`config.mk`:
```
export PLATFORM = ihp-sg13g2
export DESIGN_NAME = alu_issue_flat
export DESIGN_NICKNAME = d
export VERILOG_FILES = /design/src/rtl/alu_issue_if.sv /design/src/rtl/alu_issue.sv /design/src/flat_wrapper.sv
export SDC_FILE = /design/constraint.sdc
export NUM_CORES = 1
export LEC_CHECK = 0
export BUFFER_PORTS_ARGS = -buffer_cell sg13g2_buf_2
export CAP_MARGIN = 40
export CORE_UTILIZATION = 45
export CTS_CLUSTER_DIAMETER = 120
export DETAILED_ROUTE_END_ITERATION = 7
export HOLD_SLACK_MARGIN = 0.08
export PLACE_DENSITY_LB_ADDON = 0.12
export RECOVER_POWER = 25
export SYNTH_ARGS = -nofsm -noshare
export SYNTH_HDL_FRONTEND = slang
export SYNTH_SLANG_ARGS = --single-unit
```
`constraint.sdc`:
```
create_clock -name clk -period 2.3 [get_ports clk]
set_input_delay 0 -clock clk [delete_from_list [all_inputs] [get_ports clk]]
set_output_delay 0 -clock clk [all_outputs]
set_load 0.01 [all_outputs]
```
`src/rtl/alu_issue_if.sv`:
```
// Operand/handshake bundle between the decode side, alu_issue and the ALU.
// A transfer happens on any rising clk edge where valid && ready are both high; valid never waits on ready.
interface alu_issue_if;
    logic        flush;
    logic        in_valid;
    logic        in_ready;
    logic [31:0] instr;
    logic [31:0] rs_val;
    logic [31:0] rt_val;
    logic        out_valid;
    logic        out_ready;
    logic [4:0]  opselect;
    logic [31:0] x;
    logic [31:0] y;
    logic [4:0]  shamt;
    logic [4:0]  dest;
    logic        wr_en;
    logic        ovf_chk;
    logic        illegal;
    logic [1:0]  state;

    modport master (
        output flush, in_valid, instr, rs_val, rt_val, out_ready,
        input  in_ready, out_valid, opselect, x, y, shamt, dest, wr_en, ovf_chk, illegal, state
    );

    modport slave (
        input  flush, in_valid, instr, rs_val, rt_val, out_ready,
        output in_ready, out_valid, opselect, x, y, shamt, dest, wr_en, ovf_chk, illegal, state
    );
endinterface

```
`src/rtl/alu_issue.sv`:
```
// MIPS decode + operand select into a flopped ALU issue buffer with stall and flush.
// ALU_ISSUE_SKID_EN selects a 2-entry skid buffer (registered in_ready); otherwise a single output register.
module alu_issue (
    input  logic  clk,
    input  logic  rst,
    alu_issue_if.slave bus
);
    typedef struct packed {
        logic [4:0]  opselect;
        logic [31:0] x;
        logic [31:0] y;
        logic [4:0]  shamt;
        logic [4:0]  dest;
        logic        wr_en;
        logic        ovf_chk;
        logic        illegal;
    } entry_t;

    typedef enum logic [1:0] {EMPTY = 2'd0, ONE = 2'd1, FULL = 2'd2} state_t;

    localparam logic [4:0] OP_ADD  = 5'b00000, OP_SUB = 5'b00001, OP_LTU = 5'b00010,
                           OP_SRAV = 5'b00011, OP_SLL = 5'b00100, OP_SLLV = 5'b00101,
                           OP_LT   = 5'b00111, OP_EQ  = 5'b01000, OP_AND = 5'b01001,
                           OP_OR   = 5'b01010, OP_SRA = 5'b01011, OP_NOR = 5'b01100,
                           OP_XOR  = 5'b01101, OP_SRLV = 5'b01110, OP_SRL = 5'b01111;

    state_t      state, state_nxt;
    entry_t      head, head_nxt, dec;
    logic        accept, pop, legal, shift_op;
    logic [5:0]  opcode, funct;
    logic [4:0]  rt_f, rd_f;
    logic [31:0] imm_se, imm_ze;

    assign opcode = bus.instr[31:26];
    assign funct  = bus.instr[5:0];
    assign rt_f   = bus.instr[20:16];
    assign rd_f   = bus.instr[15:11];
    assign imm_se = {{16{bus.instr[15]}}, bus.instr[15:0]};
    assign imm_ze = {16'b0, bus.instr[15:0]};

    // I-type fields are the defaults; R-type, lui and beq override what differs.
    always_comb begin
        dec       = '0;
        legal     = 1'b1;
        shift_op  = 1'b0;
        dec.x     = bus.rs_val;
        dec.y     = imm_se;
        dec.dest  = rt_f;
        dec.wr_en = 1'b1;
        case (opcode)
            6'h00: begin
                dec.y    = bus.rt_val;
                dec.dest = rd_f;
                case (funct)
                    6'h20: begin dec.opselect = OP_ADD; dec.ovf_chk = 1'b1; end
                    6'h21: dec.opselect = OP_ADD;
                    6'h22: begin dec.opselect = OP_SUB; dec.ovf_chk = 1'b1; end
                    6'h23: dec.opselect = OP_SUB;
                    6'h24: dec.opselect = OP_AND;
                    6'h25: dec.opselect = OP_OR;
                    6'h26: dec.opselect = OP_XOR;
                    6'h27: dec.opselect = OP_NOR;
                    6'h2A: dec.opselect = OP_LT;
                    6'h2B: dec.opselect = OP_LTU;
                    6'h00: begin dec.opselect = OP_SLL;  shift_op = 1'b1; end
                    6'h02: begin dec.opselect = OP_SRL;  shift_op = 1'b1; end
                    6'h03: begin dec.opselect = OP_SRA;  shift_op = 1'b1; end
                    6'h04: begin dec.opselect = OP_SLLV; shift_op = 1'b1; end
                    6'h06: begin dec.opselect = OP_SRLV; shift_op = 1'b1; end
                    6'h07: begin dec.opselect = OP_SRAV; shift_op = 1'b1; end
                    default: legal = 1'b0;
                endcase
                // Shifts operate on rt; rs supplies the variable shift count.
                if (shift_op) begin
                    dec.x     = bus.rt_val;
                    dec.y     = bus.rs_val;
                    dec.shamt = bus.instr[10:6];
                end
            end
            6'h08: begin dec.opselect = OP_ADD; dec.ovf_chk = 1'b1; end
            6'h09, 6'h23: dec.opselect = OP_ADD;
            6'h2B: begin dec.opselect = OP_ADD; dec.wr_en = 1'b0; end
            6'h0A: dec.opselect = OP_LT;
            6'h0B: dec.opselect = OP_LTU;
            6'h0C: begin dec.opselect = OP_AND; dec.y = imm_ze; end
            6'h0D: begin dec.opselect = OP_OR;  dec.y = imm_ze; end
            6'h0E: begin dec.opselect = OP_XOR; dec.y = imm_ze; end
            6'h0F: begin
                dec.opselect = OP_SLL;
                dec.x        = imm_ze;
                dec.y        = '0;
                dec.shamt    = 5'd16;
            end
            6'h04: begin
                dec.opselect = OP_EQ;
                dec.y        = bus.rt_val;
                dec.wr_en    = 1'b0;
                dec.dest     = '0;
            end
            default: legal = 1'b0;
        endcase
        if (!legal) dec = '0;
        dec.illegal = !legal;
    end

`ifdef ALU_ISSUE_SKID_EN
    entry_t tail, tail_nxt;
    assign bus.in_ready = (state != FULL);
`else
    assign bus.in_ready = (state == EMPTY) || bus.out_ready;
`endif

    assign bus.out_valid = (state != EMPTY);
    assign accept        = bus.in_valid && bus.in_ready && !bus.flush;
    assign pop           = bus.out_valid && bus.out_ready;

    always_comb begin
        state_nxt = state;
        head_nxt  = head;
`ifdef ALU_ISSUE_SKID_EN
        tail_nxt  = tail;
`endif
        case (state)
            EMPTY: if (accept) begin
                state_nxt = ONE;
                head_nxt  = dec;
            end
            ONE: begin
                if (accept && pop) head_nxt = dec;
`ifdef ALU_ISSUE_SKID_EN
                else if (accept) begin
                    state_nxt = FULL;
                    tail_nxt  = dec;
                end
`endif
                else if (pop) state_nxt = EMPTY;
            end
`ifdef ALU_ISSUE_SKID_EN
            FULL: if (pop) begin
                state_nxt = ONE;
                head_nxt  = tail;
            end
`endif
            default: state_nxt = EMPTY;
        endcase
        if (bus.flush) state_nxt = EMPTY;
    end

    always_ff @(posedge clk or posedge rst) begin
        if (rst) begin
            state <= EMPTY;
            head  <= '0;
`ifdef ALU_ISSUE_SKID_EN
            tail  <= '0;
`endif
        end else begin
            state <= state_nxt;
            head  <= head_nxt;
`ifdef ALU_ISSUE_SKID_EN
            tail  <= tail_nxt;
`endif
        end
    end

    assign bus.opselect = head.opselect;
    assign bus.x        = head.x;
    assign bus.y        = head.y;
    assign bus.shamt    = head.shamt;
    assign bus.dest     = head.dest;
    assign bus.wr_en    = head.wr_en;
    assign bus.ovf_chk  = head.ovf_chk;
    assign bus.illegal  = head.illegal;
    assign bus.state    = state;
endmodule

```
`src/flat_wrapper.sv`:
```
// flat-port wrapper written by rule: the top's interface ports become plain ports
module alu_issue_flat 
  (clk, rst, bus_flush, bus_in_valid, bus_instr, bus_rs_val, bus_rt_val, bus_out_ready, bus_in_ready, bus_out_valid, bus_opselect, bus_x, bus_y, bus_shamt, bus_dest, bus_wr_en, bus_ovf_chk, bus_illegal, bus_state);
  alu_issue_if bus_i ();
  input  logic clk;
  input  logic rst;
  input wire logic [$bits(bus_i.flush)-1:0] bus_flush;
  input wire logic [$bits(bus_i.in_valid)-1:0] bus_in_valid;
  input wire logic [$bits(bus_i.instr)-1:0] bus_instr;
  input wire logic [$bits(bus_i.rs_val)-1:0] bus_rs_val;
  input wire logic [$bits(bus_i.rt_val)-1:0] bus_rt_val;
  input wire logic [$bits(bus_i.out_ready)-1:0] bus_out_ready;
  output wire logic [$bits(bus_i.in_ready)-1:0] bus_in_ready;
  output wire logic [$bits(bus_i.out_valid)-1:0] bus_out_valid;
  output wire logic [$bits(bus_i.opselect)-1:0] bus_opselect;
  output wire logic [$bits(bus_i.x)-1:0] bus_x;
  output wire logic [$bits(bus_i.y)-1:0] bus_y;
  output wire logic [$bits(bus_i.shamt)-1:0] bus_shamt;
  output wire logic [$bits(bus_i.dest)-1:0] bus_dest;
  output wire logic [$bits(bus_i.wr_en)-1:0] bus_wr_en;
  output wire logic [$bits(bus_i.ovf_chk)-1:0] bus_ovf_chk;
  output wire logic [$bits(bus_i.illegal)-1:0] bus_illegal;
  output wire logic [$bits(bus_i.state)-1:0] bus_state;
  assign bus_i.flush = bus_flush;
  assign bus_i.in_valid = bus_in_valid;
  assign bus_i.instr = bus_instr;
  assign bus_i.rs_val = bus_rs_val;
  assign bus_i.rt_val = bus_rt_val;
  assign bus_i.out_ready = bus_out_ready;
  assign bus_in_ready = bus_i.in_ready;
  assign bus_out_valid = bus_i.out_valid;
  assign bus_opselect = bus_i.opselect;
  assign bus_x = bus_i.x;
  assign bus_y = bus_i.y;
  assign bus_shamt = bus_i.shamt;
  assign bus_dest = bus_i.dest;
  assign bus_wr_en = bus_i.wr_en;
  assign bus_ovf_chk = bus_i.ovf_chk;
  assign bus_illegal = bus_i.illegal;
  assign bus_state = bus_i.state;
  alu_issue u_core (.clk(clk), .rst(rst), .bus(bus_i));
endmodule
```
==> results of run 1 <==
## flip-flops by register name, indices dropped and copies added (netlist names)
register / flops
u_core.bus.ovf_chk: 1
u_core.bus.state: 1
u_core.bus.x: 32
u_core.bus.opselect: 4
u_core.bus.y: 32
u_core.bus.illegal: 1
u_core.bus.wr_en: 1
u_core.bus.shamt: 5
u_core.bus.dest: 5
## critical path, delay by kind of cell
| kind | cells | cell delay [ns] |
|---|---|---|
| AND/OR/NAND/NOR | 2 | 0.43 |
| AO/OA/AOI/OAI | 2 | 0.15 |
| buffers and inverters | 6 | 1.51 |
| multiplexers | 1 | 0.17 |
## worst paths after layout
check,from,to,slack (ns),depth (start not counted)
setup / recovery,bus_instr[4],u_core.bus.y[14],0.21,11
hold / removal,bus_in_valid,u_core.bus.wr_en,0.09,4
setup reg to reg,u_core.bus.state[0],u_core.bus.y[17],0.80,8
hold reg to reg,u_core.bus.shamt[2],u_core.bus.shamt[2],0.28,2
max in group asynchronous,rst,u_core.bus.shamt[1],1.24,6
min in group asynchronous,rst,u_core.bus.x[31],0.45,3
## cell usage in the layout (no fill, tap or decap), types with 2 or more instances in the layout
master / n
o21ai_1: 85
nand2b_1: 7
inv_1: 25
nand4_1: 2
nor2_1: 6
tielo: 2
dfrbpq_1: 82
nor4_1: 3
dlygate4sd3_1: 129
nand3b_1: 4
nand3_1: 5
a21oi_1: 46
buf_1: 137
nand2_1: 86
or2_1: 2
a221oi_1: 17
mux2_1: 34
and2_1: 3
buf_16: 16
a22oi_1: 20
buf_2: 121
and3_1: 32
nor3_1: 7
nor2b_1: 5
a21o_1: 2
## cell families (layout without fill, tap and decap cells)
group	Yosys count	in the layout	share of synthesized area (%)
other	1	2	0.0831
DFF	82	82	46.0
and+or+nand+nor	167	167	17.4
AOI/OAI and AO/OA	171	171	19.4
buffers and inverters	68	429	10.1
muxes	34	34	7.06
## where the power goes
group | internal, W | switching (W)
clock | 0.00106 | 0.000498
combinational | 0.000284 | 0.000234
sequential | 0.00205 | 0.0000332
## through the flow
step / power [W] / worst slack, ns
2_1_floorplan: 0.00230 / 0.671
3_3_place_gp: 0.00248 / 0.649
3_5_place_dp: 0.00249 / 0.613
4_1_cts: 0.00418 / 0.264
5_1_grt: 0.00429 / 0.105
6_report: 0.00416 / 0.206
## per-layer routing
| layer | vias to the layer above | share of wire, % | wire [µm] | global-route usage (%) |
|---|---|---|---|---|
| Metal5 | - | 0.012 | 3 | 0 |
| Metal3 | 186 | 44 | 11200 | 17.5 |
| Metal2 | 2531 | 52 | 13400 | 29.5 |
| Metal4 | 2 | 4.3 | 1110 | 0.194 |
| Metal1 | 2636 | - | - | - |
## layout make-up
type	count	share of cell area (%)
tie	2	0.112
clock inverter	14	0.589
sequential	82	31.0
timing repair buffer	387	32.4
multi-input combinational	372	29.6
clock buffer	17	5.79
inverter	11	0.463
==> flow_summary.json, run 1 <==
{
  "area_growth_pct": 48.2,
  "cts_setup_buffers": 0,
  "multi_input_area_um2": 3830,
  "clock-sinks": 82,
  "fp-row-count": 36,
  "synth.most_common_cell": "nand2_1",
  "detail-route-antenna-nets": 0,
  "setup_viol": 0,
  "cts_made_buffers": 17,
  "syn_avg_cell_area_um2": 16.7,
  "rsz0062_at_grt": "false",
  "place_hpwl_mm": 18.3,
  "final_max_slew_viol_count": 0,
  "stdcell_count": 885,
  "synthTopCellsByArea": "dfrbpq_1, o21ai_1, nand2_1",
  "peakVddDrop_mv": 4.29,
  "wl_per_cell_um": 29.0,
  "relSlewSlack_pct": 79.0,
  "critical_path.max_fanout": 7,
  "grt_overflow": 0,
  "worstPathCellList": "dlygate4sd3_1 > buf_2 > nor4_1 > nand2_1 > buf_1 > buf_1 > buf_1 > mux2_1 > a22oi_1 > dlygate4sd3_1 > o21ai_1",
  "crit_path_max_incr_delay_ns": 0.41,
  "cts_tree": "done",
  "hold_slack_ns": 0.0879,
  "synth_warnings": 1,
  "cp_slowest_cell": "dlygate4sd3_1",
  "die_area_um2": 30400,
  "clockRootBuffer": "buf_8",
  "wirelength_mm": 25.7,
  "die_w_um": 174,
  "tns_ns": 0,
  "clk_latency_ns": 0.29,
  "grt_pass1_vias": 5567,
  "dpl_cell_area_um2": 10100,
  "num-fill-cells": 901,
  "ys_seq_area_share_pct": 46.0,
  "clk_path_buf_depth": 2,
  "final_area_um2": 12900,
  "routabilityCongestion": 0.560,
  "power_density_nw_per_um2": 322,
  "tightest_slew_ns": 0.526,
  "fin_nets": 974,
  "dieHeight_um": 174,
  "min_path_type": "primary input to register",
  "cts_hold_buf": 129,
  "critical_path_class": "primary input to register",
  "synth_cells": 523,
  "fin_crit_ns": 2.09,
  "io_buffers": 179,
  "violations": "max-fanout violations",
  "grt_max_degree": 17,
  "crit_top_cell": "buf_1",
  "final_util_pct": 68.6,
  "ys.flop_type": "dfrbpq_1",
  "end_kind": "register",
  "synthTopCellsByCount": "nand2_1, o21ai_1, dfrbpq_1",
  "core_um2": 18900,
  "via_per_inst": 6.05,
  "n_tap_cell": 0,
  "track_usage_pct": 11.4,
  "dr.pass1.iters": 5,
  "fanout_violations": 1,
  "start_util_pct": 46.3,
  "grt_pass1_wl_mm": 39.4,
  "hold_viol_final": 0,
  "period_share_pct": 91.1,
  "synth.top_cell.area_share_pct": 46.0,
  "timing.fmax_ghz": 0.477,
  "register_area_um2": 4020,
  "clk_pin_slew_ns": 0.03,
  "synth_top_area_cell": "dfrbpq_1",
  "arrival_ns": 2.25,
  "synth.ff_latch_count": 82,
  "drive_gt1_share_pct": 16.0,
  "syn-cell-area_um2": 8730,
  "drv_cap": 0,
  "start_kind": "primary input",
  "crit_required_ns": 2.46,
  "skew_ns": 0.00229,
  "cts_resized": 0,
  "synthDistinctLibCells": 32,
  "drc": 0,
  "drtIter0Drc": 364,
  "vias": 5355,
  "p_leak_nw": 488,
  "antenna_found_initial": 0,
  "n_antenna_cell": 0,
  "status": "finished with violations",
  "htreeDepth": 4,
  "ios": 187,
  "dp.cells": 725
}
(Power assumes the default switching activity.)
==> run 2, diff against run 1 <==
--- a/config.mk
+++ b/config.mk
@@ -15,2 +15,3 @@
 export RECOVER_POWER = 25
+export REMOVE_ABC_BUFFERS = 1
 export SYNTH_ARGS = -nofsm -noshare
==> constraint.sdc (replaced) <==
create_clock -name clk -period 2.3 [get_ports clk]
set_input_delay 0.46 -clock clk [delete_from_list [all_inputs] [get_ports clk]]
set_output_delay 0.46 -clock clk [all_outputs]
set_load 0.01 [all_outputs]
==> run 2 against run 1 <==
The flow still finishes with violations (max-fanout violations). Global-route usage is 1.7 points lower. Die area stayed put. Clock-buffer cell count stayed put. Flip-flop and latch count stayed put. Maximum frequency is 25% higher. First-iteration DRC count is 26% lower. Highest routed layer is now Metal4.
==> flow_summary.json, run 2 (same netlist as run 1, synthesis figures left out) <==
{
  "via_per_inst": 6.12,
  "ios": 187,
  "critical_path_class": "primary input to register",
  "period_share_pct": 73.0,
  "start_util_pct": 46.3,
  "cts_hold_buf": 0,
  "setup_viol": 0,
  "antenna_found_initial": 0,
  "final_util_pct": 58.0,
  "routabilityCongestion": 0.549,
  "cts_made_buffers": 17,
  "relSlewSlack_pct": 82.4,
  "clk_latency_ns": 0.30,
  "clock-sinks": 82,
  "grt_pass1_vias": 4786,
  "dpl_cell_area_um2": 10200,
  "dieHeight_um": 174,
  "tightest_slew_ns": 0.442,
  "cts_resized": 0,
  "n_antenna_cell": 0,
  "peakVddDrop_mv": 9.90,
  "power_density_nw_per_um2": 366,
  "fin_crit_ns": 1.68,
  "fin_nets": 850,
  "cts_setup_buffers": 0,
  "fp-row-count": 36,
  "drtIter0Drc": 268,
  "layout_commonest_cell": "buf_2",
  "drv_cap": 0,
  "clk_path_buf_depth": 2,
  "final_cell_mix": "buf_2, buf_1, nand2_1",
  "clockRootBuffer": "buf_8",
  "grt_pass1_wl_mm": 33.7,
  "n_tap_cell": 0,
  "critical_path.max_fanout": 8,
  "p_leak_nw": 560,
  "end_kind": "register",
  "arrival_ns": 1.85,
  "rsz0062_at_grt": "false",
  "final_area_um2": 11000,
  "die_w_um": 174,
  "drc": 0,
  "status": "finished with violations",
  "place_hpwl_mm": 17.8,
  "dr.pass1.iters": 4,
  "die_area_um2": 30400,
  "grt_max_degree": 17,
  "skew_ns": 0.00659,
  "area_growth_pct": 25.5,
  "start_kind": "primary input",
  "htreeDepth": 4,
  "min_path_type": "register to register",
  "vias": 4658,
  "wirelength_mm": 22.2,
  "timing.fmax_ghz": 0.596,
  "track_usage_pct": 9.76,
  "io_buffers": 179,
  "totalPowerFinal_w": 0.00401,
  "clk_pin_slew_ns": 0.03,
  "cts_tree": "done",
  "final_max_slew_viol_count": 0,
  "drive_gt1_share_pct": 24.3,
  "crit_required_ns": 2.47,
  "hold_viol_final": 0,
  "grt_overflow": 0,
  "violations": "max-fanout violations",
  "fanout_violations": 1,
  "detail-route-antenna-nets": 0,
  "core_um2": 18900,
  "wl_per_cell_um": 29.1
}
## run 2: final cells by class
class	count	area (µm²)
clock buffers	17	749
multi-input cells	372	3830
fillers	1066	7920
repair buffers	263	2210
inverters	11	59.9
tie cells	2	14.5
clock inverters	14	76.2
flip-flops and latches	82	4020
## run 2: power breakdown
part	total (W)	internal (W)	switching, W
Clock	0.00154	0.00106	0.000486
Combinational	0.000380	0.000171	0.000208
Sequential	0.00209	0.00205	0.0000324
Total	0.00401	0.00328	0.000727
## run 2: critical path: stages
cell,delay (ns)
buf_2,0.09
nor4_1,0.22
nand2_1,0.28
nor2_1,0.12
buf_1,0.22
buf_1,0.23
a21oi_1,0.13
o21ai_1,0.09
## run 2: path summary, 6_finish.rpt
| path | start | endpoint | slack, ns | depth (start not counted) |
|---|---|---|---|---|
| worst max-delay path | bus_instr[3] | u_core.bus.x[22] | 0.62 | 8 |
| worst min-delay path | u_core.bus.shamt[0] | u_core.bus.shamt[0] | 0.28 | 2 |
| worst max register to register | u_core.bus.state[0] | u_core.bus.y[5] | 0.93 | 6 |
| worst min register to register | u_core.bus.shamt[0] | u_core.bus.shamt[0] | 0.28 | 2 |
| max in group asynchronous | rst | u_core.bus.y[31] | 1.23 | 4 |
| min in group asynchronous | rst | u_core.bus.y[6] | 0.49 | 2 |
## run 2: per-stage QoR
stage	worst slack (ns)	hold WS [ns]	instances	TNS, ns
after floorplan	-0.987	0.287	467	-75.44
after global placement	0.338	0.272	730	0
after detailed placement	0.314	0.277	730	0
after CTS	0.628	0.262	761	0
after global routing	0.426	0.264	761	0
final	0.622	0.281	761	0
## run 2: metal layers
metal	up-vias	GRT usage [%]	wire length, µm
Metal1	2392	-	-
Metal2	2166	26.2	12700
Metal3	100	14.3	9100
Metal4	0	0	405
Metal5	-	0	0
==> run 3, diff against run 2 <==
- clock period: 2.3 -> 1.4 ns (I/O delays scaled with it)
==> run 3 against run 2 <==
The run still ends with max-fanout violations unresolved. Power increased by 65%. Die area unchanged. Flip-flop and latch count is the same. Non-clock buffer count grew 31. Combinational power up 76%. Critical path depth unchanged. Global-route usage up 0.29 points. Hold slack worse by 0.17 ns. Core utilization increased by 3.4 points.
==> flow_summary.json, run 3 (same netlist as run 1, synthesis figures left out) <==
{
  "status": "finished with violations",
  "violations": "max-fanout violations",
  "multi_input_area_um2": 3830,
  "drtIter0Drc": 260,
  "start_kind": "primary input",
  "layout_commonest_cell": "buf_2",
  "vias": 4749,
  "wl_metal3_mm": 9.61,
  "peakVddDrop_mv": 6.13,
  "die_w_um": 174,
  "fp-row-count": 36,
  "final_max_slew_viol_count": 0,
  "start_util_pct": 46.3,
  "dp.cells": 761,
  "area_growth_pct": 32.8,
  "period_share_pct": 87.4,
  "hold_slack_ns": 0.112,
  "dr.pass1.iters": 5,
  "wl_metal4_um": 761,
  "place_hpwl_mm": 18.6,
  "arrival_ns": 1.37,
  "htreeDepth": 4,
  "setup_viol": 0,
  "tns_ns": 0,
  "cts_setup_buffers": 0,
  "cts_resized": 0,
  "detail-route-antenna-nets": 0,
  "track_usage_pct": 10.1,
  "clk_latency_ns": 0.29,
  "stdcell_count": 792,
  "wirelength_mm": 23.0,
  "final_util_pct": 61.5,
  "routabilityCongestion": 0.564,
  "fanout_violations": 1,
  "register_area_um2": 4020,
  "die_area_um2": 30400,
  "drc": 0,
  "io_buffers": 179,
  "n_antenna_cell": 0,
  "clock-sinks": 82,
  "dieHeight_um": 174,
  "min_path_type": "primary input to register",
  "cts_tree": "done",
  "fin_nets": 881,
  "relSlewSlack_pct": 90.0,
  "drt-metal2-wl_mm": 12.7,
  "antenna_found_initial": 0,
  "clockRootBuffer": "buf_8",
  "clk_pin_slew_ns": 0.03,
  "clk_path_buf_depth": 2,
  "num-fill-cells": 1030,
  "critical_path_class": "primary input to register",
  "final_area_um2": 11600,
  "final_cell_mix": "buf_2, nand2_1, o21ai_1",
  "grt_overflow": 0,
  "drive_gt1_share_pct": 32.3,
  "timing.fmax_ghz": 0.817,
  "fin_crit_ns": 1.22,
  "tightest_slew_ns": 0.250,
  "p_leak_nw": 537,
  "cts_made_buffers": 17,
  "end_kind": "register",
  "power_density_nw_per_um2": 571,
  "grt_pass1_wl_mm": 34.8,
  "grt_pass1_vias": 4967,
  "n_tap_cell": 0,
  "cts_hold_buf": 0,
  "ios": 187,
  "dpl_cell_area_um2": 10800,
  "wl_per_cell_um": 29.1,
  "rsz0062_at_grt": "false",
  "crit_required_ns": 1.55,
  "hold_viol_final": 0,
  "core_um2": 18900,
  "skew_ns": 0.00461,
  "via_per_inst": 6.00,
  "grt_max_degree": 17,
  "drv_cap": 0,
  "critical_path.max_fanout": 8
}
-- run 3: changes by cell type in the layout (fill, tap and decap cells not counted) --
| cell | previous run | this run |
|---|---|---|
| buf_8 | 1 | 15 |
| buf_1 | 99 | 59 |
| buf_4 | 1 | 17 |
| buf_2 | 163 | 204 |
-- run 3: worst paths after layout --
kind	cells after the start	endpoint	slack, ns	startpoint
max	8	u_core.bus.x[7]	0.18	bus_instr[28]
min	2	u_core.bus.state[0]	0.11	bus_flush
max reg2reg	6	u_core.bus.y[21]	0.20	u_core.bus.state[0]
min reg2reg	2	u_core.bus.x[21]	0.28	u_core.bus.x[21]
max in group asynchronous	4	u_core.bus.y[19]	0.51	rst
min in group asynchronous	2	u_core.bus.dest[4]	0.36	rst
-- run 3: power by group --
part	internal [W]	total, W	switching, W
sequential	0.00337	0.00343	0.0000555
clock	0.00174	0.00253	0.000789
combinational	0.000320	0.000670	0.000350
total	0.00543	0.00663	0.00119
-- run 3: worst max-delay path, stage by stage --
cell	delay, ns
buf_2	0.07
buf_2	0.12
and4_1	0.20
and2_1	0.17
buf_8	0.10
buf_1	0.18
a221oi_1	0.12
o21ai_1	0.12
-- run 3: stage by stage --
| stage | worst slack (ns) | total power (W) |
|---|---|---|
| final | 0.177 | 0.00663 |
| after global routing | 0.0819 | 0.00685 |
| after CTS | 0.160 | 0.00668 |
| after detailed placement | -0.127 | 0.00413 |
| after global placement | -0.0299 | 0.00412 |
| after floorplan | -1.71 | 0.00373 |
-- run 3: final cells by class --
type	instances	area share, %
clock inverters	14	0.657
tie cells	2	0.125
repair buffers	294	24.6
inverters	11	0.516
multi-input cells	372	33.0
flip-flops and latches	82	34.6
clock buffers	17	6.46
-- run 3: routing by layer --
metal | part of all wire, % | track usage (%)
Metal2 | 55 | 26.4
Metal3 | 42 | 15.2
Metal5 | 0.030 | 0
Metal4 | 3.3 | 0
